Note: the PDK is modified. The flow below ran on ASAP7 with modified .lib files, in which the cells' delays, pin capacitances and power were randomly rescaled. The results are therefore not those of the original ASAP7. The other PDK files (.lef, .gds, wire RC) are unchanged.

<file path="src/rtl/multi_cycle_sequencer_pkg.sv">
// Shared encodings for the multi-cycle sequencer: FSM states, ISA opcodes,
// ALU operation and ALU source-B select codes.
package multi_cycle_sequencer_pkg;

    typedef enum logic [3:0] {
        S_FETCH     = 4'd0,
        S_DECODE    = 4'd1,
        S_EXEC_R    = 4'd2,
        S_R_WB      = 4'd3,
        S_MEM_ADDR  = 4'd4,
        S_MEM_READ  = 4'd5,
        S_MEM_WB    = 4'd6,
        S_MEM_WRITE = 4'd7,
        S_BRANCH    = 4'd8,
        S_ILLEGAL   = 4'd9,
        S_BUS_ERR   = 4'd10
    } state_e;

    localparam logic [5:0] OP_RTYPE = 6'b000000;
    localparam logic [5:0] OP_LW    = 6'b000001;
    localparam logic [5:0] OP_SW    = 6'b000010;
    localparam logic [5:0] OP_BEQ   = 6'b000011;

    localparam logic [1:0] ALU_ADD   = 2'b00;
    localparam logic [1:0] ALU_SUB   = 2'b01;
    localparam logic [1:0] ALU_FUNCT = 2'b10;

    localparam logic [1:0] SRCB_RT     = 2'b00;
    localparam logic [1:0] SRCB_FOUR   = 2'b01;
    localparam logic [1:0] SRCB_IMM    = 2'b10;
    localparam logic [1:0] SRCB_IMM_SH = 2'b11;

    // States that wait on memReady and are therefore guarded by the timer.
    function automatic logic is_mem_wait_state(input state_e s);
        return (s == S_FETCH) || (s == S_MEM_READ) || (s == S_MEM_WRITE);
    endfunction

endpackage

</file>
<file path="src/rtl/multi_cycle_sequencer_if.sv">
// Control/status bundle between the sequencer (master) and the shared
// datapath plus memory (slave).
interface multi_cycle_sequencer_if;

    logic [5:0] opCode;
    logic       zero;
    logic       memReady;

    logic       pcWrite;
    logic       pcSrc;
    logic       irWrite;
    logic       iOrD;
    logic       memRead;
    logic       memWrite;
    logic       memToReg;
    logic       regWrite;
    logic       regDst;
    logic       aluSrcA;
    logic [1:0] aluSrcB;
    logic [1:0] aluOp;
    logic       retire;
    logic       illegalOp;
    logic       busError;
    logic [3:0] state;

    modport master (
        input  opCode, zero, memReady,
        output pcWrite, pcSrc, irWrite, iOrD, memRead, memWrite, memToReg,
               regWrite, regDst, aluSrcA, aluSrcB, aluOp, retire,
               illegalOp, busError, state
    );

    modport slave (
        output opCode, zero, memReady,
        input  pcWrite, pcSrc, irWrite, iOrD, memRead, memWrite, memToReg,
               regWrite, regDst, aluSrcA, aluSrcB, aluOp, retire,
               illegalOp, busError, state
    );

endinterface

</file>
<file path="src/rtl/multi_cycle_sequencer_mem_wait_timer.sv">
// Counts memReady-low cycles in a memory-wait state and flags a timeout once
// MAX_WAIT such cycles have elapsed; MAX_WAIT=0 disables the timeout.
module mem_wait_timer #(
    parameter int MAX_WAIT = 15
) (
    input  logic clk,
    input  logic rst_n,
    input  logic clear,
    input  logic memReady,
    input  logic active,
    output logic timeout
);

    localparam int              CW     = (MAX_WAIT > 0) ? $clog2(MAX_WAIT + 1) : 1;
    localparam logic [CW-1:0]   LIMIT  = CW'(MAX_WAIT);
    localparam logic            ENABLE = (MAX_WAIT > 0);

    logic [CW-1:0] cnt_q, cnt_d;

    // Saturates at LIMIT so a long stall never wraps back to a small count.
    always_comb begin
        cnt_d = cnt_q;
        if (clear) begin
            cnt_d = '0;
        end else if (active && !memReady && (cnt_q != LIMIT)) begin
            cnt_d = cnt_q + 1'b1;
        end
    end

    always_ff @(posedge clk) begin
        if (!rst_n) begin
            cnt_q <= '0;
        end else begin
            cnt_q <= cnt_d;
        end
    end

    assign timeout = ENABLE && active && !memReady && (cnt_q == LIMIT);

endmodule

</file>
<file path="src/rtl/multi_cycle_sequencer.sv">
// Multi-cycle control FSM for the shared-ALU/shared-memory datapath running
// R-format, LW, SW and BEQ, with sticky traps for bad opcodes and bus stalls.
module multi_cycle_sequencer
    import multi_cycle_sequencer_pkg::*;
#(
    parameter int MAX_WAIT = 15
) (
    input  logic                    clk,
    input  logic                    rst_n,
    multi_cycle_sequencer_if.master bus
);

    state_e     state_q, state_d;
    logic [5:0] opLatch_q;
    logic       wait_active, wait_clear, timeout;

    logic       pcWrite, pcSrc, irWrite, iOrD, memRead, memWrite;
    logic       memToReg, regWrite, regDst, aluSrcA, retire;
    logic       illegalOp, busError;
    logic [1:0] aluSrcB, aluOp;

    assign wait_active = is_mem_wait_state(state_q);
    // Any state change re-arms the timer, including MEM_WRITE -> FETCH.
    assign wait_clear  = (state_d != state_q);

    mem_wait_timer #(.MAX_WAIT(MAX_WAIT)) u_timer (
        .clk      (clk),
        .rst_n    (rst_n),
        .clear    (wait_clear),
        .memReady (bus.memReady),
        .active   (wait_active),
        .timeout  (timeout)
    );

    always_comb begin
        state_d = state_q;
        case (state_q)
            S_FETCH: begin
                if (bus.memReady)  state_d = S_DECODE;
                else if (timeout)  state_d = S_BUS_ERR;
            end
            S_DECODE: begin
                case (bus.opCode)
                    OP_RTYPE:     state_d = S_EXEC_R;
                    OP_LW, OP_SW: state_d = S_MEM_ADDR;
                    OP_BEQ:       state_d = S_BRANCH;
                    default:      state_d = S_ILLEGAL;
                endcase
            end
            S_EXEC_R:    state_d = S_R_WB;
            S_R_WB:      state_d = S_FETCH;
            S_MEM_ADDR:  state_d = (opLatch_q == OP_LW) ? S_MEM_READ : S_MEM_WRITE;
            S_MEM_READ: begin
                if (bus.memReady)  state_d = S_MEM_WB;
                else if (timeout)  state_d = S_BUS_ERR;
            end
            S_MEM_WB:    state_d = S_FETCH;
            S_MEM_WRITE: begin
                if (bus.memReady)  state_d = S_FETCH;
                else if (timeout)  state_d = S_BUS_ERR;
            end
            S_BRANCH:    state_d = S_FETCH;
            S_ILLEGAL:   state_d = S_ILLEGAL;
            S_BUS_ERR:   state_d = S_BUS_ERR;
            default:     state_d = S_ILLEGAL;
        endcase
    end

    always_ff @(posedge clk) begin
        if (!rst_n) begin
            state_q   <= S_FETCH;
            opLatch_q <= '0;
        end else begin
            state_q <= state_d;
            if (state_q == S_DECODE) begin
                opLatch_q <= bus.opCode;
            end
        end
    end

    // Moore decode of the state register; irWrite/pcWrite/retire may be
    // qualified by memReady or zero, and strobes are held off during reset.
    always_comb begin
        pcWrite   = 1'b0;
        pcSrc     = 1'b0;
        irWrite   = 1'b0;
        iOrD      = 1'b0;
        memRead   = 1'b0;
        memWrite  = 1'b0;
        memToReg  = 1'b0;
        regWrite  = 1'b0;
        regDst    = 1'b0;
        aluSrcA   = 1'b0;
        aluSrcB   = SRCB_RT;
        aluOp     = ALU_ADD;
        retire    = 1'b0;
        illegalOp = 1'b0;
        busError  = 1'b0;
        case (state_q)
            S_FETCH: begin
                memRead = 1'b1;
                aluSrcB = SRCB_FOUR;
                irWrite = bus.memReady;
                pcWrite = bus.memReady;
            end
            S_DECODE:    aluSrcB = SRCB_IMM_SH;
            S_EXEC_R: begin
                aluSrcA = 1'b1;
                aluOp   = ALU_FUNCT;
            end
            S_R_WB: begin
                regWrite = 1'b1;
                regDst   = 1'b1;
                retire   = 1'b1;
            end
            S_MEM_ADDR: begin
                aluSrcA = 1'b1;
                aluSrcB = SRCB_IMM;
            end
            S_MEM_READ: begin
                memRead = 1'b1;
                iOrD    = 1'b1;
            end
            S_MEM_WB: begin
                regWrite = 1'b1;
                memToReg = 1'b1;
                retire   = 1'b1;
            end
            S_MEM_WRITE: begin
                memWrite = 1'b1;
                iOrD     = 1'b1;
                retire   = bus.memReady;
            end
            S_BRANCH: begin
                aluSrcA = 1'b1;
                aluOp   = ALU_SUB;
                pcSrc   = 1'b1;
                pcWrite = bus.zero;
                retire  = 1'b1;
            end
            S_ILLEGAL:   illegalOp = 1'b1;
            S_BUS_ERR:   busError  = 1'b1;
            default: ;
        endcase
        if (!rst_n) begin
            pcWrite  = 1'b0;
            irWrite  = 1'b0;
            regWrite = 1'b0;
            memWrite = 1'b0;
            memRead  = 1'b0;
            retire   = 1'b0;
        end
    end

    assign bus.pcWrite   = pcWrite;
    assign bus.pcSrc     = pcSrc;
    assign bus.irWrite   = irWrite;
    assign bus.iOrD      = iOrD;
    assign bus.memRead   = memRead;
    assign bus.memWrite  = memWrite;
    assign bus.memToReg  = memToReg;
    assign bus.regWrite  = regWrite;
    assign bus.regDst    = regDst;
    assign bus.aluSrcA   = aluSrcA;
    assign bus.aluSrcB   = aluSrcB;
    assign bus.aluOp     = aluOp;
    assign bus.retire    = retire;
    assign bus.illegalOp = illegalOp;
    assign bus.busError  = busError;
    assign bus.state     = state_q;

endmodule

</file>
<file path="src/flat_wrapper.sv">
// flat-port wrapper written by rule: the top's interface ports become plain ports
module multi_cycle_sequencer_flat import multi_cycle_sequencer_pkg::*;
#(
    parameter int MAX_WAIT = 15
)
  (clk, rst_n, bus_opCode, bus_zero, bus_memReady, bus_pcWrite, bus_pcSrc, bus_irWrite, bus_iOrD, bus_memRead, bus_memWrite, bus_memToReg, bus_regWrite, bus_regDst, bus_aluSrcA, bus_aluSrcB, bus_aluOp, bus_retire, bus_illegalOp, bus_busError, bus_state);
  multi_cycle_sequencer_if bus_i ();
  input  logic clk;
  input  logic rst_n;
  input wire logic [$bits(bus_i.opCode)-1:0] bus_opCode;
  input wire logic [$bits(bus_i.zero)-1:0] bus_zero;
  input wire logic [$bits(bus_i.memReady)-1:0] bus_memReady;
  output wire logic [$bits(bus_i.pcWrite)-1:0] bus_pcWrite;
  output wire logic [$bits(bus_i.pcSrc)-1:0] bus_pcSrc;
  output wire logic [$bits(bus_i.irWrite)-1:0] bus_irWrite;
  output wire logic [$bits(bus_i.iOrD)-1:0] bus_iOrD;
  output wire logic [$bits(bus_i.memRead)-1:0] bus_memRead;
  output wire logic [$bits(bus_i.memWrite)-1:0] bus_memWrite;
  output wire logic [$bits(bus_i.memToReg)-1:0] bus_memToReg;
  output wire logic [$bits(bus_i.regWrite)-1:0] bus_regWrite;
  output wire logic [$bits(bus_i.regDst)-1:0] bus_regDst;
  output wire logic [$bits(bus_i.aluSrcA)-1:0] bus_aluSrcA;
  output wire logic [$bits(bus_i.aluSrcB)-1:0] bus_aluSrcB;
  output wire logic [$bits(bus_i.aluOp)-1:0] bus_aluOp;
  output wire logic [$bits(bus_i.retire)-1:0] bus_retire;
  output wire logic [$bits(bus_i.illegalOp)-1:0] bus_illegalOp;
  output wire logic [$bits(bus_i.busError)-1:0] bus_busError;
  output wire logic [$bits(bus_i.state)-1:0] bus_state;
  assign bus_i.opCode = bus_opCode;
  assign bus_i.zero = bus_zero;
  assign bus_i.memReady = bus_memReady;
  assign bus_pcWrite = bus_i.pcWrite;
  assign bus_pcSrc = bus_i.pcSrc;
  assign bus_irWrite = bus_i.irWrite;
  assign bus_iOrD = bus_i.iOrD;
  assign bus_memRead = bus_i.memRead;
  assign bus_memWrite = bus_i.memWrite;
  assign bus_memToReg = bus_i.memToReg;
  assign bus_regWrite = bus_i.regWrite;
  assign bus_regDst = bus_i.regDst;
  assign bus_aluSrcA = bus_i.aluSrcA;
  assign bus_aluSrcB = bus_i.aluSrcB;
  assign bus_aluOp = bus_i.aluOp;
  assign bus_retire = bus_i.retire;
  assign bus_illegalOp = bus_i.illegalOp;
  assign bus_busError = bus_i.busError;
  assign bus_state = bus_i.state;
  multi_cycle_sequencer #(.MAX_WAIT(MAX_WAIT)) u_core (.clk(clk), .rst_n(rst_n), .bus(bus_i));
endmodule
</file>
<file path="config.mk">
export PLATFORM = asap7
export DESIGN_NAME = multi_cycle_sequencer_flat
export DESIGN_NICKNAME = d
export VERILOG_FILES = /design/src/rtl/multi_cycle_sequencer_pkg.sv /design/src/rtl/multi_cycle_sequencer_if.sv /design/src/rtl/multi_cycle_sequencer_mem_wait_timer.sv /design/src/rtl/multi_cycle_sequencer.sv /design/src/flat_wrapper.sv
export SDC_FILE = /design/constraint.sdc
export NUM_CORES = 1
export LEC_CHECK = 0
export BUFFER_PORTS_ARGS = -buffer_cell BUFx3_ASAP7_75t_R
export CAP_MARGIN = 5
export CORE_MARGIN = 1.2
export CORE_UTILIZATION = 58
export CORNER = TC
export CTS_CLUSTER_DIAMETER = 15
export CTS_CLUSTER_SIZE = 14
export DETAILED_ROUTE_END_ITERATION = 7
export PLACE_DENSITY_LB_ADDON = 0.12
export SETUP_SLACK_MARGIN = 20.0
export SKIP_LAST_GASP = 1
export SLEW_MARGIN = 15
export SYNTH_ARGS = -nofsm -noshare
export SYNTH_HDL_FRONTEND = slang
export SYNTH_SLANG_ARGS = --single-unit
export TC_NLDM_LIB_FILES = /design/modified/asap7sc7p5t_AO_RVT_TT_nldm_211120.lib /design/modified/asap7sc7p5t_INVBUF_RVT_TT_nldm_220122.lib /design/modified/asap7sc7p5t_OA_RVT_TT_nldm_211120.lib /design/modified/asap7sc7p5t_SIMPLE_RVT_TT_nldm_211120.lib /design/modified/asap7sc7p5t_SEQ_RVT_TT_nldm_220123.lib
</file>
<file path="constraint.sdc">
# times in ps, capacitances in fF
create_clock -name clk -period 1220 [get_ports clk]
set_input_delay 366 -clock clk [delete_from_list [all_inputs] [get_ports clk]]
set_output_delay 366 -clock clk [all_outputs]
set_load 2 [all_outputs]
</file>
<file path="asap7_excerpts/config.mk">
# Some lines of asap7/config.mk
# A value set with ?= is a default, which the design's own settings replace.
export DONT_USE_CELLS          = *x1p*_ASAP7* *xp*_ASAP7*
export DONT_USE_CELLS          += SDF* ICG*
export PLACE_DENSITY ?= 0.60
export MIN_ROUTING_LAYER       ?= M2
export MIN_CLK_ROUTING_LAYER   ?= M4
export MAX_ROUTING_LAYER       ?= M7
</file>
<file path="asap7_excerpts/tech.lef">
# Some lines of asap7/lef/asap7_tech_1x_201209.lef
LAYER M1
  TYPE ROUTING ;
  DIRECTION VERTICAL ;
  PITCH 0.036 ;
  WIDTH 0.018 ;
END M1
LAYER M2
  TYPE ROUTING ;
  DIRECTION HORIZONTAL ;
  WIDTH 0.018 ;
  PITCH 0.045 0.036 ;
END M2
LAYER M3
  TYPE ROUTING ;
  DIRECTION VERTICAL ;
  PITCH 0.036 ;
  WIDTH 0.018 ;
END M3
LAYER M4
  TYPE ROUTING ;
  DIRECTION HORIZONTAL ;
  PITCH 0.048 ;
  WIDTH 0.024 ;
END M4
LAYER M5
  TYPE ROUTING ;
  DIRECTION VERTICAL ;
  PITCH 0.048 ;
  WIDTH 0.024 ;
END M5
LAYER M6
  TYPE ROUTING ;
  DIRECTION HORIZONTAL ;
  PITCH 0.064 ;
  WIDTH 0.032 ;
END M6
LAYER M7
  TYPE ROUTING ;
  DIRECTION VERTICAL ;
  PITCH 0.064 ;
  WIDTH 0.032 ;
  TYPE ROUTING ;
  DIRECTION VERTICAL ;
END M7
# Some lines of asap7/lef/asap7sc7p5t_28_R_1x_220121a.lef
SITE asap7sc7p5t
  CLASS CORE ;
  SIZE 0.054 BY 0.270 ;
END asap7sc7p5t
</file>
<file path="asap7_excerpts/setRC.tcl">
# Some lines of asap7/setRC.tcl
# Resistance in kohm and capacitance in fF, per um of wire. Final timing uses extracted values instead.
set_layer_rc -layer M2 -resistance 4.62311E-02 -capacitance 1.84542E-01
set_layer_rc -layer M3 -resistance 3.63251E-02 -capacitance 1.53955E-01
set_layer_rc -layer M4 -resistance 2.03083E-02 -capacitance 1.89434E-01
set_layer_rc -layer M5 -resistance 1.93005E-02 -capacitance 1.71593E-01
set_layer_rc -layer M6 -resistance 1.18619E-02 -capacitance 1.76146E-01
set_layer_rc -layer M7 -resistance 1.25311E-02 -capacitance 1.47030E-01
set_wire_rc -signal -resistance 3.23151E-02 -capacitance 1.73323E-01
set_wire_rc -clock -resistance 5.13971E-02 -capacitance 1.44549E-01
</file>
<file path="asap7_excerpts/modified/cells.lib">
/* Modified .lib (not the original ASAP7 values) */
/* Excerpt of the modified library that the flow read. It holds, for a selection of cell families,
   the type with the most instances after synthesis of run 1. Some cells of the worst setup path
   after layout of run 1 are included. Some of that path's arcs have their delay table, with only
   the index points near the path's slews and loads. Further tables are examples, with their first
   few index points only. All files have the units and conditions of the first. Everything else is
   left out. */
/* /design/modified/asap7sc7p5t_AO_RVT_TT_nldm_211120.lib (modified) */
library (asap7sc7p5t_AO_RVT_TT_nldm_211120) {
  delay_model : table_lookup;
  capacitive_load_unit (1,ff);
  leakage_power_unit : "1pW";
  time_unit : "1ps";
  voltage_unit : "1V";
  nom_voltage : 0.7;
  lu_table_template (delay_template_7x7_x1) {
    variable_1 : input_net_transition;
    variable_2 : total_output_net_capacitance;
  }
  cell (AO21x1_ASAP7_75t_R) {
    area : 0.08748;
    leakage_power () {
      value : 52.1732;
    }
    pin (Y) {
      direction : output;
      function : "(A1 * A2) + (B)";
      timing () {
        related_pin : "A2";
        timing_sense : positive_unate;
        timing_type : combinational;
        cell_fall (delay_template_7x7_x1) {
          index_1 ("20, 40");
          index_2 ("0.72, 1.44");
          values ( \
            "46.6772, 52.7008", \
            "56.5522, 62.8344" \
          );
        }
      }
    }
    pin (A1) {
      direction : input;
      capacitance : 0.578266;
      rise_capacitance : 0.578266;
      fall_capacitance : 0.569378;
    }
    pin (A2) {
      direction : input;
      capacitance : 0.592821;
      rise_capacitance : 0.592821;
      fall_capacitance : 0.592394;
    }
    pin (B) {
      direction : input;
      capacitance : 0.593566;
      rise_capacitance : 0.58709;
      fall_capacitance : 0.593566;
    }
  }
}
/* /design/modified/asap7sc7p5t_INVBUF_RVT_TT_nldm_220122.lib (modified) */
library (asap7sc7p5t_INVBUF_RVT_TT_nldm_211120) {
  lu_table_template (delay_template_7x7_x1) {
    variable_1 : input_net_transition;
    variable_2 : total_output_net_capacitance;
  }
  cell (BUFx2_ASAP7_75t_R) {
    area : 0.0729;
    leakage_power () {
      value : 81.8556;
    }
    pin (Y) {
      direction : output;
      function : "A";
    }
    pin (A) {
      direction : input;
      capacitance : 0.475508;
      rise_capacitance : 0.475508;
      fall_capacitance : 0.475465;
    }
  }
  cell (BUFx3_ASAP7_75t_R) {
    area : 0.08748;
    pin (Y) {
      direction : output;
      function : "A";
      timing () {
        related_pin : "A";
        timing_sense : positive_unate;
        timing_type : combinational;
        cell_fall (delay_template_7x7_x1) {
          index_1 ("10, 20, 40");
          index_2 ("1.44, 2.88");
          values ( \
            "26.5827, 29.8213", \
            "31.9326, 35.1428", \
            "40.9315, 44.3085" \
          );
        }
      }
    }
    pin (A) {
      direction : input;
      capacitance : 0.560335;
      rise_capacitance : 0.560335;
      fall_capacitance : 0.560314;
    }
  }
  cell (INVx1_ASAP7_75t_R) {
    area : 0.04374;
    leakage_power () {
      value : 23.0215;
    }
    pin (Y) {
      direction : output;
      function : "!A";
      timing () {
        related_pin : "A";
        timing_sense : negative_unate;
        timing_type : combinational;
        cell_fall (delay_template_7x7_x1) {
          index_1 ("160, 320");
          index_2 ("5.76, 11.52, 23.04");
          values ( \
            "117.897, 170.439, 248.808", \
            "157.857, 230.654, 337.492" \
          );
        }
      }
    }
    pin (A) {
      direction : input;
      capacitance : 0.502142;
      rise_capacitance : 0.502142;
      fall_capacitance : 0.501914;
    }
  }
}
/* /design/modified/asap7sc7p5t_OA_RVT_TT_nldm_211120.lib (modified) */
library (asap7sc7p5t_OA_RVT_TT_nldm_211120) {
  lu_table_template (delay_template_7x7_x1) {
    variable_1 : input_net_transition;
    variable_2 : total_output_net_capacitance;
  }
  power_lut_template (power_template_7x7_x1) {
    variable_1 : input_transition_time;
    variable_2 : total_output_net_capacitance;
  }
  cell (OA211x2_ASAP7_75t_R) {
    area : 0.11664;
    leakage_power () {
      value : 98.2365;
    }
    pin (Y) {
      direction : output;
      function : "(A1 * B * C) + (A2 * B * C)";
      timing () {
        related_pin : "A1";
        timing_sense : positive_unate;
        timing_type : combinational;
        cell_rise (delay_template_7x7_x1) {
          index_1 ("5, 10");
          index_2 ("1.44, 2.88");
          values ( \
            "51.3169, 59.4838", \
            "54.0655, 62.2425" \
          );
        }
      }
      internal_power () {
        related_pin : "C";
        when : "(!A1 * A2 * B)";
        rise_power (power_template_7x7_x1) {
          index_1 ("5, 10");
          index_2 ("1.44, 2.88, 5.76");
          values ( \
            "0.240835, 0.248746, 0.258853", \
            "0.238313, 0.246402, 0.257203" \
          );
        }
      }
    }
    pin (A1) {
      direction : input;
      capacitance : 0.497854;
      rise_capacitance : 0.492785;
      fall_capacitance : 0.497854;
    }
    pin (A2) {
      direction : input;
      capacitance : 0.527246;
      rise_capacitance : 0.526984;
      fall_capacitance : 0.527246;
    }
    pin (B) {
      direction : input;
      capacitance : 0.401688;
      rise_capacitance : 0.401688;
      fall_capacitance : 0.3953;
    }
    pin (C) {
      direction : input;
      capacitance : 0.412543;
      rise_capacitance : 0.412543;
      fall_capacitance : 0.403773;
    }
  }
}
/* /design/modified/asap7sc7p5t_SIMPLE_RVT_TT_nldm_211120.lib (modified) */
library (asap7sc7p5t_SIMPLE_RVT_TT_nldm_211120) {
  lu_table_template (delay_template_7x7_x1) {
    variable_1 : input_net_transition;
    variable_2 : total_output_net_capacitance;
  }
  power_lut_template (power_template_7x7_x1) {
    variable_1 : input_transition_time;
    variable_2 : total_output_net_capacitance;
  }
  cell (AND2x2_ASAP7_75t_R) {
    area : 0.08748;
    pin (Y) {
      direction : output;
      function : "(A * B)";
      timing () {
        related_pin : "B";
        timing_sense : positive_unate;
        timing_type : combinational;
        cell_fall (delay_template_7x7_x1) {
          index_1 ("10, 20, 40");
          index_2 ("1.44, 2.88");
          values ( \
            "38.2911, 44.0476", \
            "45.0891, 50.8082", \
            "57.0403, 62.9579" \
          );
        }
      }
    }
    pin (A) {
      direction : input;
      capacitance : 0.401161;
      rise_capacitance : 0.401161;
      fall_capacitance : 0.390185;
    }
    pin (B) {
      direction : input;
      capacitance : 0.436847;
      rise_capacitance : 0.436601;
      fall_capacitance : 0.436847;
    }
  }
  cell (AND4x1_ASAP7_75t_R) {
    area : 0.10206;
    leakage_power () {
      value : 62.6469;
    }
    pin (Y) {
      direction : output;
      function : "(A * B * C * D)";
    }
    pin (A) {
      direction : input;
      capacitance : 0.493535;
      rise_capacitance : 0.492574;
      fall_capacitance : 0.493535;
    }
    pin (B) {
      direction : input;
      capacitance : 0.458592;
      rise_capacitance : 0.458592;
      fall_capacitance : 0.44917;
    }
    pin (C) {
      direction : input;
      capacitance : 0.455922;
      rise_capacitance : 0.455922;
      fall_capacitance : 0.444955;
    }
    pin (D) {
      direction : input;
      capacitance : 0.471257;
      rise_capacitance : 0.471257;
      fall_capacitance : 0.460486;
    }
  }
  cell (NAND2x1_ASAP7_75t_R) {
    area : 0.08748;
    leakage_power () {
      value : 62.9525;
    }
    pin (Y) {
      direction : output;
      function : "(!A) + (!B)";
      timing () {
        related_pin : "A";
        timing_sense : negative_unate;
        timing_type : combinational;
        cell_rise (delay_template_7x7_x1) {
          index_1 ("5, 10");
          index_2 ("0.72, 1.44, 2.88");
          values ( \
            "10.9997, 14.1418, 20.2702", \
            "12.818, 16.0632, 22.1712" \
          );
        }
      }
      internal_power () {
        related_pin : "B";
        rise_power (power_template_7x7_x1) {
          index_1 ("5, 10");
          index_2 ("0.72, 1.44, 2.88");
          values ( \
            "0.170628, 0.177415, 0.182912", \
            "0.163915, 0.169233, 0.175384" \
          );
        }
      }
    }
    pin (A) {
      direction : input;
      capacitance : 0.693128;
      rise_capacitance : 0.693128;
      fall_capacitance : 0.66778;
    }
    pin (B) {
      direction : input;
      capacitance : 0.693232;
      rise_capacitance : 0.69219;
      fall_capacitance : 0.693232;
    }
  }
  cell (NOR2x1_ASAP7_75t_R) {
    area : 0.08748;
    leakage_power () {
      value : 45.9552;
    }
    pin (Y) {
      direction : output;
      function : "(!A * !B)";
      timing () {
        related_pin : "A";
        timing_sense : negative_unate;
        timing_type : combinational;
        cell_rise (delay_template_7x7_x1) {
          index_1 ("5, 10");
          index_2 ("0.72, 1.44, 2.88");
          values ( \
            "14.7189, 19.1684, 27.9339", \
            "17.1035, 21.5881, 30.3992" \
          );
        }
      }
    }
    pin (A) {
      direction : input;
      capacitance : 0.921251;
      rise_capacitance : 0.886644;
      fall_capacitance : 0.921251;
    }
    pin (B) {
      direction : input;
      capacitance : 0.935806;
      rise_capacitance : 0.935806;
      fall_capacitance : 0.933533;
    }
  }
  cell (OR4x1_ASAP7_75t_R) {
    area : 0.10206;
    leakage_power () {
      value : 55.0727;
    }
    pin (Y) {
      direction : output;
      function : "(A) + (B) + (C) + (D)";
      timing () {
        related_pin : "A";
        timing_sense : positive_unate;
        timing_type : combinational;
        cell_rise (delay_template_7x7_x1) {
          index_1 ("5, 10, 20");
          index_2 ("0.72, 1.44");
          values ( \
            "15.7909, 19.3778", \
            "17.7739, 21.3438", \
            "21.1844, 24.7564" \
          );
        }
      }
    }
    pin (A) {
      direction : input;
      capacitance : 0.530596;
      rise_capacitance : 0.530596;
      fall_capacitance : 0.527323;
    }
    pin (B) {
      direction : input;
      capacitance : 0.491151;
      rise_capacitance : 0.481556;
      fall_capacitance : 0.491151;
    }
    pin (C) {
      direction : input;
      capacitance : 0.487522;
      rise_capacitance : 0.477956;
      fall_capacitance : 0.487522;
    }
    pin (D) {
      direction : input;
      capacitance : 0.504836;
      rise_capacitance : 0.493765;
      fall_capacitance : 0.504836;
    }
  }
  cell (XNOR2x2_ASAP7_75t_R) {
    area : 0.16038;
    leakage_power () {
      value : 193.96;
    }
    pin (Y) {
      direction : output;
      function : "(A * B) + (!A * !B)";
      timing () {
        related_pin : "A";
        timing_sense : positive_unate;
        timing_type : combinational;
        when : "B";
        cell_rise (delay_template_7x7_x1) {
          index_1 ("5, 10");
          index_2 ("1.44, 2.88");
          values ( \
            "29.0473, 33.9495", \
            "30.5789, 35.4804" \
          );
        }
      }
    }
    pin (A) {
      direction : input;
      capacitance : 0.836483;
      rise_capacitance : 0.832818;
      fall_capacitance : 0.836483;
    }
    pin (B) {
      direction : input;
      capacitance : 0.808699;
      rise_capacitance : 0.808699;
      fall_capacitance : 0.718762;
    }
  }
}
/* /design/modified/asap7sc7p5t_SEQ_RVT_TT_nldm_220123.lib (modified) */
library (asap7sc7p5t_SEQ_RVT_TT_nldm_220123) {
  lu_table_template (delay_template_7x7) {
    variable_1 : input_net_transition;
    variable_2 : total_output_net_capacitance;
  }
  power_lut_template (passive_power_template_7x1) {
    variable_1 : input_transition_time;
  }
  cell (DFFHQNx1_ASAP7_75t_R) {
    area : 0.2916;
    leakage_power () {
      value : 91.8948;
    }
    pin (QN) {
      direction : output;
      function : "IQN";
      timing () {
        related_pin : "CLK";
        timing_sense : non_unate;
        timing_type : rising_edge;
        cell_rise (delay_template_7x7) {
          index_1 ("20, 40");
          index_2 ("2.88, 5.76, 11.52");
          values ( \
            "111.261, 134.149, 174.8", \
            "120.564, 143.444, 184.119" \
          );
        }
      }
    }
    pin (CLK) {
      direction : input;
      capacitance : 0.389284;
      rise_capacitance : 0.389063;
      fall_capacitance : 0.389284;
      internal_power () {
        when : "(!D * !QN)";
        fall_power (passive_power_template_7x1) {
          index_1 ("5, 10");
          values ( \
            "0.84354, 0.838495" \
          );
        }
      }
    }
    pin (D) {
      direction : input;
      capacitance : 0.458234;
      rise_capacitance : 0.458234;
      fall_capacitance : 0.455679;
    }
    ff (IQN,IQNN) {
      clocked_on : "CLK";
      next_state : "!D";
    }
  }
}
</file>
# results with the modified .lib
Use of the excerpt's cells after synthesis of run 1
Instances and area: DFFHQNx1 (count 14, area 4.082 µm²); NAND2x1 (count 13, area 1.137 µm²); BUFx2 (count 11, area 0.802 µm²); AND4x1 (count 9, area 0.919 µm²); AO21x1 (count 9, area 0.787 µm²); OA211x2 (count 8, area 0.933 µm²); AND2x2 (count 7, area 0.612 µm²); INVx1 (count 7, area 0.306 µm²); OR4x1 (count 6, area 0.612 µm²); NOR2x1 (count 5, area 0.437 µm²); XNOR2x2 (count 2, area 0.321 µm²); BUFx3 (count 2, area 0.175 µm²); types not in the excerpt (18) (count 45, area 5.059 µm²); total (count 138, area 16.184 µm²).

Slew, load and delay along the final worst setup path of run 1
Loads are pin plus wire capacitance. Wire resistance can move a delay away from a plain table lookup.

Path kind: reg2out. Clock arrival at the launching flip-flop: 60.9 ps.

Arc by arc: DFFHQNx1 (arc CLK->QN, transitions rise->rise, wire delay to the input 0.0 ps, input transition 35.6 ps, load 10.09 fF, arc delay 171.3 ps); INVx1 (arc A->Y, transitions rise->fall, wire delay to the input 1.6 ps, input transition 174.3 ps, load 8.02 fF, arc delay 142.4 ps); AO22x1 (arc A1->Y, transitions fall->fall, wire delay to the input 0.2 ps, input transition 176.8 ps, load 0.73 fF, arc delay 108.1 ps); AO21x1 (arc A2->Y, transitions fall->fall, wire delay to the input 0.1 ps, input transition 30.0 ps, load 0.54 fF, arc delay 50.1 ps); AND2x2 (arc B->Y, transitions fall->fall, wire delay to the input 0.0 ps, input transition 26.2 ps, load 0.69 fF, arc delay 45.8 ps); BUFx3 (arc A->Y, transitions fall->fall, wire delay to the input 0.1 ps, input transition 15.0 ps, load 2.24 fF, arc delay 31.0 ps).

Arrival: 611.7 ps. Data required time: 854.0 ps. Setup slack: 242.3 ps.

# results with the modified .lib
==> impl_metrics.ini, run 1 <==
[outcome]
status = complete, no violations

[die]
die_h_um = 7.68
coreArea_sq_um = 26.9
start_util_pct = 60.2
rows = 19
die_w_um = 7.68
dieArea_sq_um = 59.0
io_pins = 31

[final_layout]
drive_gt1_share_pct = 42.0
fin_nets = 168
n_antenna_cell = 0
fillCellCount = 158
final_common_cell = BUFx3
syn_to_final_growth_pct = 17.5
layout_common_cells = BUFx3 (31), DFFHQNx1 (14), NAND2x1 (13)

[worst_setup_path]
critPathKind = flip-flop to primary output
slowest_stage = DFFHQNx1
startpoint = u_core.bus.state[1]
cpLargestDelayFamily = buffers and inverters
cpPeakStageDelay_ps = 171
endpoint_kind = primary output
critical_path_arrival_ps = 612
worstReg2RegStart = u_core.bus.state[3]
cp_cell_sequence = INVx1, AO22x1, AO21x1, AND2x2, BUFx3
path_buf_inv = 2
cp-start-kind = flip-flop
required_ps = 854
cp_max_fo = 14

[cts]
root_buffer = BUFx2
cts_tree = built
post_cts_resized = 0
cts_sinks = 14
clk_pin_slew_ps = 36
cts_buffers = 3
cts_max_level = 1
clk_latency_ps = 61
postCtsHoldBufs = 0
postCtsSetupRepairBufs = 0
cts_max_path_buffers = 2

[synthesis]
synth_top_area_share_pct = 25.2
syn_avg_cell_area_sq_um = 0.117
async_flop_share_pct = 0
synth.distinct_cells = 30
netlist_area_sq_um = 16.2
yosysWarnings = 1
ys_seq_elements = 14
ys_top_cells_by_area = DFFHQNx1 (25%), NAND2x1 (7.0%), OA211x2 (5.8%), AND4x1 (5.7%), BUFx2 (5.0%)
synth-seq-area-share_pct = 25.2
synth_cells = 138
yosysTopAreaCell = DFFHQNx1
dominantRegCellSynth = DFFHQNx1
synth_fp_nets = 148

[global_route]
grt_pass1_vias = 1277
m3_usage_pct = 14.0
gr-total-overflow = 0
busiest_layer = M2
grt_max_degree = 20
grt_first_pass_wirelength_um = 550
track_usage_pct = 7.08
m4_usage_pct = 2.47
m2_usage_pct = 15.6

[sta]
fin_crit_sh_pct = 80.1
fmax_mhz = 1020
slew_violations = 0
worst_pin_slew_ps = 235
rsz0062_at_grt = false
setup_tns_ps = 0
slew_headroom_pct = 26.5
setup_viol = 0
fin_skew_ps = 3.75
hold_viol_final = 0
fin_crit_ps = 978

[min_path]
hold_start = u_core.u_timer.cnt_q[3]
hp-class = flip-flop to flip-flop

[routing]
antenna_left = 0
wirelength_m2_um = 116
drcViolationCount = 0
drt-wirelength-per-cell_um = 1.66
wirelength_um = 324
num_vias = 1342
vias_per_cell = 6.88
dr_wl_m4_um = 33
drtIter0Drc = 13
routed-wl-m3_um = 155
dr.pass1.iters = 2

[pwr]
clkPwrFrac_pct = 25.7
ir_drop_v = 0.00158
p_sw_share_pct = 21.4
internal_power_mw = 0.0375
seqPwrFrac_pct = 48.6
p_per_area_nw_per_um2 = 2510
combPwrFrac_pct = 25.7
p_leak_nw = 10.4
power.switching_mw = 0.0102
power.total_mw = 0.0478

[placement]
gp_congestion = 0.501
place_hpwl_um = 250
port_buffers = 30

[job]
max_cap_violations = 0
==> through the flow <==
stage | worst slack [ps] | hold slack, ps | std cells | instance area [sq um] | util [%]
CTS | 246 | 113 | 195 | 19.0 | 70.8
global route | 214 | 118 | 195 | 19.0 | 70.8
global placement | 265 | 112 | 191 | 18.6 | 69.3
floorplan | 290 | 108 | 138 | 16.2 | -
detailed placement | 262 | 112 | 191 | 18.6 | 69.3
finish | 242 | 115 | 195 | 19.0 | 70.8
==> layout make-up <==
class | instances | area [sq um] | share of cell area (%)
clock buffer | 4 | 0.394 | 2.07
inverter | 9 | 0.423 | 2.22
tap | 38 | 1.11 | 5.83
multi-input combinational | 99 | 10.3 | 54.1
timing repair buffer | 31 | 2.71 | 14.3
sequential | 14 | 4.08 | 21.5
==> path summary, 6_finish.rpt <==
check	to	slack [ps]	depth (start not counted)
min reg2reg	u_core.u_timer.cnt_q[3]	115	2
max reg2reg	u_core.u_timer.cnt_q[2]	508	6
max	bus_retire	242	5
min	u_core.u_timer.cnt_q[3]	115	2
==> metal layers <==
| layer | vias to the layer above | share of wire (%) |
|---|---|---|
| M4 | 27 | 10 |
| M3 | 99 | 48 |
| M5 | 0 | 5.9 |
| M1 | 525 | - |
| M6 | 0 | 0 |
| M7 | - | 0 |
| M2 | 691 | 36 |
==> worst min-delay path: stages, from the launching register on <==
cell	delay [ps]
DFFHQNx1	103
NAND2x1	14
AND3x1	29
==> cell usage after synthesis, drive strengths merged (2+ instances only) <==
cell / number
OR3: 5
AND3: 9
NOR2: 5
AND5: 2
OR4: 6
AND2: 7
AO21: 9
OA211: 8
XNOR2: 2
INV: 9
BUF: 16
AND4: 10
NAND2: 13
OA21: 3
AOI21: 6
NOR3: 2
OR2: 5
DFFHQN: 14
==> registers in the layout (all words and copies together), names as in the netlist <==
name                  flops
u_core.opLatch_q          6
u_core.u_timer.cnt_q      4
u_core.bus.state          4
==> power by group through the flow <==
stage | clock network [mW] | logic, mW | registers [mW]
detailed placement | 0 | 0.0123 | 0.0241
finish | 0.0123 | 0.0123 | 0.0232
global route | 0.0127 | 0.0129 | 0.0233
global placement | 0 | 0.0121 | 0.0241
CTS | 0.0123 | 0.0123 | 0.0232
floorplan | 0 | 0.0103 | 0.0233
==> cell families (layout without fill, tap and decap cells) <==
kind of cell	count (synthesis)	after routing	synth area share (%)
compound gates	31	31	21.4
simple gates	65	65	39.2
xor+xnor	3	3	2.97
buf+inv	25	44	11.2
flops	14	14	25.2
Note: power is estimated with default switching activity, not from simulation.
==> run 2: changes to the inputs <==
--- a/config.mk
+++ b/config.mk
@@ -8,7 +8,7 @@
 export BUFFER_PORTS_ARGS = -buffer_cell BUFx3_ASAP7_75t_R
 export CAP_MARGIN = 5
 export CORE_MARGIN = 1.2
-export CORE_UTILIZATION = 58
+export CORE_UTILIZATION = 48
 export CORNER = TC
 export CTS_CLUSTER_DIAMETER = 15
 export CTS_CLUSTER_SIZE = 14
==> constraint.sdc (replaced) <==
# times in ps, capacitances in fF
create_clock -name clk -period 853 [get_ports clk]
set_input_delay 255.9 -clock clk [delete_from_list [all_inputs] [get_ports clk]]
set_output_delay 255.9 -clock clk [all_outputs]
set_load 2 [all_outputs]
# results with the modified .lib
==> run 2 against run 1 <==
  * Via count decreased by 0.60%
  * Non-clock buffer count up 3
  * Count of clock-buffer cells in the layout is the same
  * Critical path type unchanged
==> impl_metrics.ini, run 2 (synthesis results as in run 1) <==
[outcome]
status = complete, no violations

[sta]
fmax_mhz = 1300
fin_skew_ps = 3.78
rsz0062_at_grt = false
slew_violations = 0
hold_viol_final = 0
fin_crit_sh_pct = 90.5
setup_tns_ps = 0
setup_viol = 0
worst_pin_slew_ps = 151
fin_crit_ps = 772
slew_headroom_pct = 52.9

[pwr]
ir_drop_v = 0.00214
p_leak_nw = 10.7
p_per_area_nw_per_um2 = 3570

[die]
io_pins = 31
die_h_um = 8.21
rows = 20
die_w_um = 8.21
start_util_pct = 52.4
coreArea_sq_um = 30.9
dieArea_sq_um = 67.3

[cts]
postCtsSetupRepairBufs = 0
clk_pin_slew_ps = 35
cts_tree = built
clk_latency_ps = 62
postCtsHoldBufs = 0
cts_sinks = 14
cts_max_level = 1
root_buffer = BUFx2
post_cts_resized = 0
cts_max_path_buffers = 2
cts_buffers = 3

[final_layout]
final_core_util_pct = 62.5
fin_nets = 171
largest_register = u_core.opLatch_q
syn_to_final_growth_pct = 19.5
largest_reg_flops = 6
n_antenna_cell = 0
drive_gt1_share_pct = 43.1
final_common_cell = BUFx3
layout_common_cells = BUFx3 (34), DFFHQNx1 (14), NAND2x1 (13)

[worst_setup_path]
cp_max_fo = 14
crit_path_end = bus_retire
rr_endpoint = u_core.u_timer.cnt_q[2]
required_ps = 597
slowest_stage = AO22x1
cpPeakStageDelay_ps = 96
rr_worst_depth = 7
worstReg2RegStart = u_core.bus.state[3]
critPathKind = flip-flop to primary output
endpoint_kind = primary output
setup.reg_to_reg.worst_slack_ps = 218
crit_top_cell = BUFx3
cp_cell_sequence = BUFx3, INVx1, AO22x1, AO21x1, AND2x2, BUFx3
startpoint = u_core.bus.state[1]
critical_path_arrival_ps = 516
cp-start-kind = flip-flop

[global_route]
gr-total-overflow = 0
grt_pass1_vias = 1305
grt_first_pass_wirelength_um = 579
track_usage_pct = 6.48
grt_max_degree = 20

[routing]
dr.pass1.iters = 3
drcViolationCount = 0
wirelength_um = 348
antenna_left = 0
drt-wirelength-per-cell_um = 1.74
drtIter0Drc = 102
num_vias = 1334
vias_per_cell = 6.67

[placement]
port_buffers = 30
place_hpwl_um = 267
gp_congestion = 0.516

[job]
max_cap_violations = 0

[min_path]
hp-class = flip-flop to flip-flop
==> run 2: cell count changes in the layout (fill, tap and decap cells not counted) <==
cell / previous run / this run
BUFx3: 31 / 34
==> run 2: area by class of cell <==
class                   instances  area, sq um
clock buffers                   4        0.394
fillers                       178         11.6
inverters                       9        0.423
multi-input cells              99         10.3
flip-flops and latches         14         4.08
well taps                      40         1.17
repair buffers                 34         2.97
==> run 2: worst max-delay path, delay by kind of cell (launching register included) <==
kind	cells	cell delay [ps]
buffers and inverters	3	167
AOI/OAI and AO/OA	2	145
DFF	1	95
and+or+nand+nor	1	44
==> run 2: how the worst min path moves through the flow <==
stage | to | cells past startpoint | start | slack, ps
floorplan | u_core.u_timer.cnt_q[3] | 2 | u_core.u_timer.cnt_q[3] | 108
global placement | u_core.u_timer.cnt_q[3] | 2 | u_core.u_timer.cnt_q[3] | 112
detailed placement | u_core.u_timer.cnt_q[3] | 2 | u_core.u_timer.cnt_q[3] | 114
CTS | u_core.u_timer.cnt_q[3] | 2 | u_core.u_timer.cnt_q[3] | 113
global route | u_core.u_timer.cnt_q[3] | 2 | u_core.u_timer.cnt_q[3] | 121
finish | u_core.u_timer.cnt_q[3] | 2 | u_core.u_timer.cnt_q[3] | 113
==> run 2: where the power goes <==
| group | switching, mW | total (mW) | internal (mW) |
|---|---|---|---|
| logic | 0.00763 | 0.0186 | 0.0109 |
| clock network | 0.00589 | 0.0176 | 0.0118 |
| registers | 0.00140 | 0.0327 | 0.0313 |
| total | 0.0149 | 0.0689 | 0.0540 |
==> run 2: stage by stage <==
stage / std cells / worst slack (ps) / instance area, sq um / hold WS (ps) / power, mW
floorplan: 138 / 143 / 16.2 / 108 / 0.0480
global placement: 196 / 119 / 18.9 / 112 / 0.0523
detailed placement: 196 / 118 / 18.9 / 114 / 0.0524
CTS: 200 / 82.3 / 19.3 / 113 / 0.0690
global route: 200 / 61.0 / 19.3 / 121 / 0.0708
finish: 200 / 81.1 / 19.3 / 113 / 0.0689
==> run 2: per-layer routing <==
metal,wire length [um],vias to the layer above,global-route usage (%)
M1,-,531,-
M2,131,695,14.4
M3,165,88,12.2
M4,37,20,3.11
M5,14,0,2.21
M6,0,0,0
M7,0,-,0
==> run 3: changes to the inputs <==
--- a/config.mk
+++ b/config.mk
@@ -8,7 +8,7 @@
 export BUFFER_PORTS_ARGS = -buffer_cell BUFx3_ASAP7_75t_R
 export CAP_MARGIN = 5
 export CORE_MARGIN = 1.2
-export CORE_UTILIZATION = 48
+export CORE_UTILIZATION = 49
 export CORNER = TC
 export CTS_CLUSTER_DIAMETER = 15
 export CTS_CLUSTER_SIZE = 14
@@ -19,5 +19,7 @@
 export SLEW_MARGIN = 15
 export SYNTH_ARGS = -nofsm -noshare
 export SYNTH_HDL_FRONTEND = slang
+export SYNTH_HIERARCHICAL = 1
+export SYNTH_MINIMUM_KEEP_SIZE = 0
 export SYNTH_SLANG_ARGS = --single-unit
 export TC_NLDM_LIB_FILES = /design/modified/asap7sc7p5t_AO_RVT_TT_nldm_211120.lib /design/modified/asap7sc7p5t_INVBUF_RVT_TT_nldm_220122.lib /design/modified/asap7sc7p5t_OA_RVT_TT_nldm_211120.lib /design/modified/asap7sc7p5t_SIMPLE_RVT_TT_nldm_211120.lib /design/modified/asap7sc7p5t_SEQ_RVT_TT_nldm_220123.lib
==> constraint.sdc (replaced) <==
# times in ps, capacitances in fF
create_clock -name clk -period 853 [get_ports clk]
set_input_delay 255.9 -clock clk [delete_from_list [all_inputs] [get_ports clk]]
set_output_delay 255.9 -clock clk [all_outputs]
set_load 5 [all_outputs]
# results with the modified .lib
==> run 3 against run 2 <==
  * Cell count grew 5.5%
  * Combinational power grew 65%
  * Final area grew 2.0%
  * Synthesized cell count grew 6.5%
  * Critical path depth grew 7
  * Non-clock buffer count grew 1
  * Count of clock-buffer cells in the layout is the same
  * Clock power is essentially flat
  * Clock skew grew 0.40 ps
  * Sequential share of layout area shrank 0.41 points
  * Sequential power grew 5%
  * Critical endpoint is now u_core/u_timer/cnt_q[2]
  * Largest cell class unchanged
  * Highest routed layer unchanged
==> impl_metrics.ini, run 3 <==
[synthesis]
ys_seq_elements = 14
yosysTopAreaCell = DFFHQNx1
netlist_area_sq_um = 16.4
ys_top_cells_by_area = DFFHQNx1 (25%), OA211x2 (8.5%), AND2x2 (7.5%), AND3x1 (5.9%), AO21x1 (4.8%)
synthSimpleGateAreaFrac_pct = 37.4
synthXorXnorAreaFrac_pct = 4.89
synth_fa_ha_area_share_pct = 0
dominantRegCellSynth = DFFHQNx1
yosys-top-cells-count = INVx1 (15), AND2x2 (14), DFFHQNx1 (14)
synth_fp_nets = 157
synth_compound_area_share_pct = 18.9
synth_comb_area_leader = simple AND/OR/NAND/NOR gates
synth_most_common_cell = INVx1
synth_top_area_share_pct = 24.9
synth_cells = 147
async_flop_share_pct = 0
yosysWarnings = 34
syn_avg_cell_area_sq_um = 0.112
synth.distinct_cells = 28
synth-seq-area-share_pct = 24.9

[placement]
pre_cts_slack_ps = 54.9
port_buffers = 30
place_hpwl_um = 285
gp_congestion = 0.562
dpl_cell_area_sq_um = 19.3
placedCellCount = 207

[cts]
root_buffer = BUFx2
postCtsHoldBufs = 0
cts_max_level = 1
cts_buffers = 3
clk_latency_ps = 61
cts_sinks = 14
cts_max_path_buffers = 2
cts_tree = built
clk_pin_slew_ps = 36

[sta]
setup_viol = 0
slew_violations = 0
setup_tns_ps = 0
fin_skew_ps = 4.18
fin_ws_ps = 54.5
fin_crit_sh_pct = 93.6
fin_crit_ps = 798
rsz0062_at_grt = false
hold_viol_final = 0
fmax_mhz = 1250
worst_pin_slew_ps = 114
slew_headroom_pct = 64.3
holdWs_ps = 146

[global_route]
track_usage_pct = 6.81
gr-total-overflow = 0
grt_max_degree = 20
grt_pass1_vias = 1317
grt_first_pass_wirelength_um = 599

[routing]
dr.pass1.iters = 2
vias_per_cell = 6.77
drtIter0Drc = 69
wirelength_um = 373
num_vias = 1429
antenna_left = 0
drt-wirelength-per-cell_um = 1.77
drcViolationCount = 0

[outcome]
status = complete, no violations

[pwr]
p_leak_nw = 11.8
internal_power_mw = 0.0613
power.switching_mw = 0.0211
combPwrFrac_pct = 37.1
seqPwrFrac_pct = 41.5
p_sw_share_pct = 25.6
clkPwrFrac_pct = 21.3
power.total_mw = 0.0824
ir_drop_v = 0.00323
p_per_area_nw_per_um2 = 4180

[die]
die_h_um = 8.19
die_w_um = 8.19
coreArea_sq_um = 30.9
start_util_pct = 53.1
dieArea_sq_um = 67.0
rows = 20
io_pins = 31

[worst_setup_path]
rr_worst_depth = 13
cp_max_fo = 6
required_ps = 892
critical_path_arrival_ps = 838
rr_endpoint = u_core/u_timer/cnt_q[2]
cp-start-kind = flip-flop
worstReg2RegStart = u_core/bus.state[0]
endpoint_kind = flip-flop
setup.reg_to_reg.worst_slack_ps = 55
critPathKind = flip-flop to flip-flop

[final_layout]
largest_reg_flops = 6
largest_register = u_core/opLatch_q
n_antenna_cell = 0
stdcell_count = 211
syn_to_final_growth_pct = 20.2
drive_gt1_share_pct = 48.5
fin_nets = 182
final_area_sq_um = 19.7
final_common_cell = BUFx3
final_core_util_pct = 63.8
layout_common_cells = BUFx3 (35), INVx1 (14), AND2x2 (14), DFFHQNx1 (14), OA211x2 (12)

[min_path]
min_path_cells = 2
holdPathEnd = u_core/opLatch_q[0]
hold_start = u_core/opLatch_q[0]
hp-class = flip-flop to flip-flop

[job]
max_cap_violations = 0
run 3: cell count changes after synthesis, sizes merged, moves of 3 or more:
| cell | before | now |
|---|---|---|
| INV | 9 | 19 |
| AND2 | 7 | 16 |
| AOI21 | 6 | 0 |
| AND4 | 10 | 5 |
| OR5 | 0 | 3 |
| NAND2 | 13 | 9 |
| OR2 | 5 | 2 |
| OA211 | 8 | 12 |
run 3: cell families (layout without fill, tap and decap cells):
| logic type | count (synthesis) | count (layout) |
|---|---|---|
| xor+xnor | 5 | 5 |
| simple gates | 65 | 65 |
| flops | 14 | 14 |
| compound gates | 29 | 29 |
| buf+inv | 34 | 58 |
run 3: worst max path at each step:
| stage | start | to | slack, ps | cells past startpoint |
|---|---|---|---|---|
| final | u_core/bus.state[0] | u_core/u_timer/cnt_q[2] | 55 | 13 |
| after global routing | u_core/bus.state[0] | u_core/u_timer/cnt_q[1] | 25 | 13 |
| after CTS | u_core/bus.state[1] | bus_retire | 40 | 7 |
| after detailed placement | u_core/bus.state[0] | u_core/u_timer/cnt_q[0] | 55 | 13 |
| after global placement | bus_memReady | u_core/u_timer/cnt_q[0] | 74 | 11 |
| after floorplan | u_core/bus.state[0] | u_core/u_timer/cnt_q[0] | 94 | 16 |
run 3: layout make-up:
cell class,count,area [sq um]
multi-input combinational,99,10.1
timing repair buffer,35,3.06
clock buffer,4,0.394
inverter,19,0.948
tap,40,1.17
sequential,14,4.08
fill,188,11.2
run 3: worst max-delay path: stages, from the launching register on:
cell      delay (ps)
DFFHQNx1         130
NOR2x1            48
AO32x2           105
INVx4             26
OR5x1             55
INVx1             32
INVx1             30
AO32x1            70
AO21x1            55
XNOR2x2           40
OR5x1             54
INVx1             20
AND2x2            48
OA211x2           61
run 3: power by group through the flow:
| stage | clock, mW | combinational, mW | sequential (mW) |
|---|---|---|---|
| 6_report | 0.0176 | 0.0306 | 0.0342 |
| 3_5_place_dp | 0 | 0.0305 | 0.0355 |
| 5_1_grt | 0.0183 | 0.0318 | 0.0344 |
| 2_1_floorplan | 0 | 0.0259 | 0.0351 |
| 3_3_place_gp | 0 | 0.0301 | 0.0355 |
| 4_1_cts | 0.0177 | 0.0306 | 0.0342 |
run 3: routing by layer:
layer  vias to the layer above  wire, um  global-route usage [%]
M1                         558         -                       -
M2                         749       137                    14.9
M3                         100       179                    13.7
M4                          22        38                    2.56
M5                           0        17                    2.08
M6                           0         0                       0
M7                           -         0                       0
run 3: repair_timing:
action,in CTS,in global routing
resized for setup,0,2
setup buffers,0,0
setup endpoints to repair,0,4
endpoints found under the hold margin,0,0
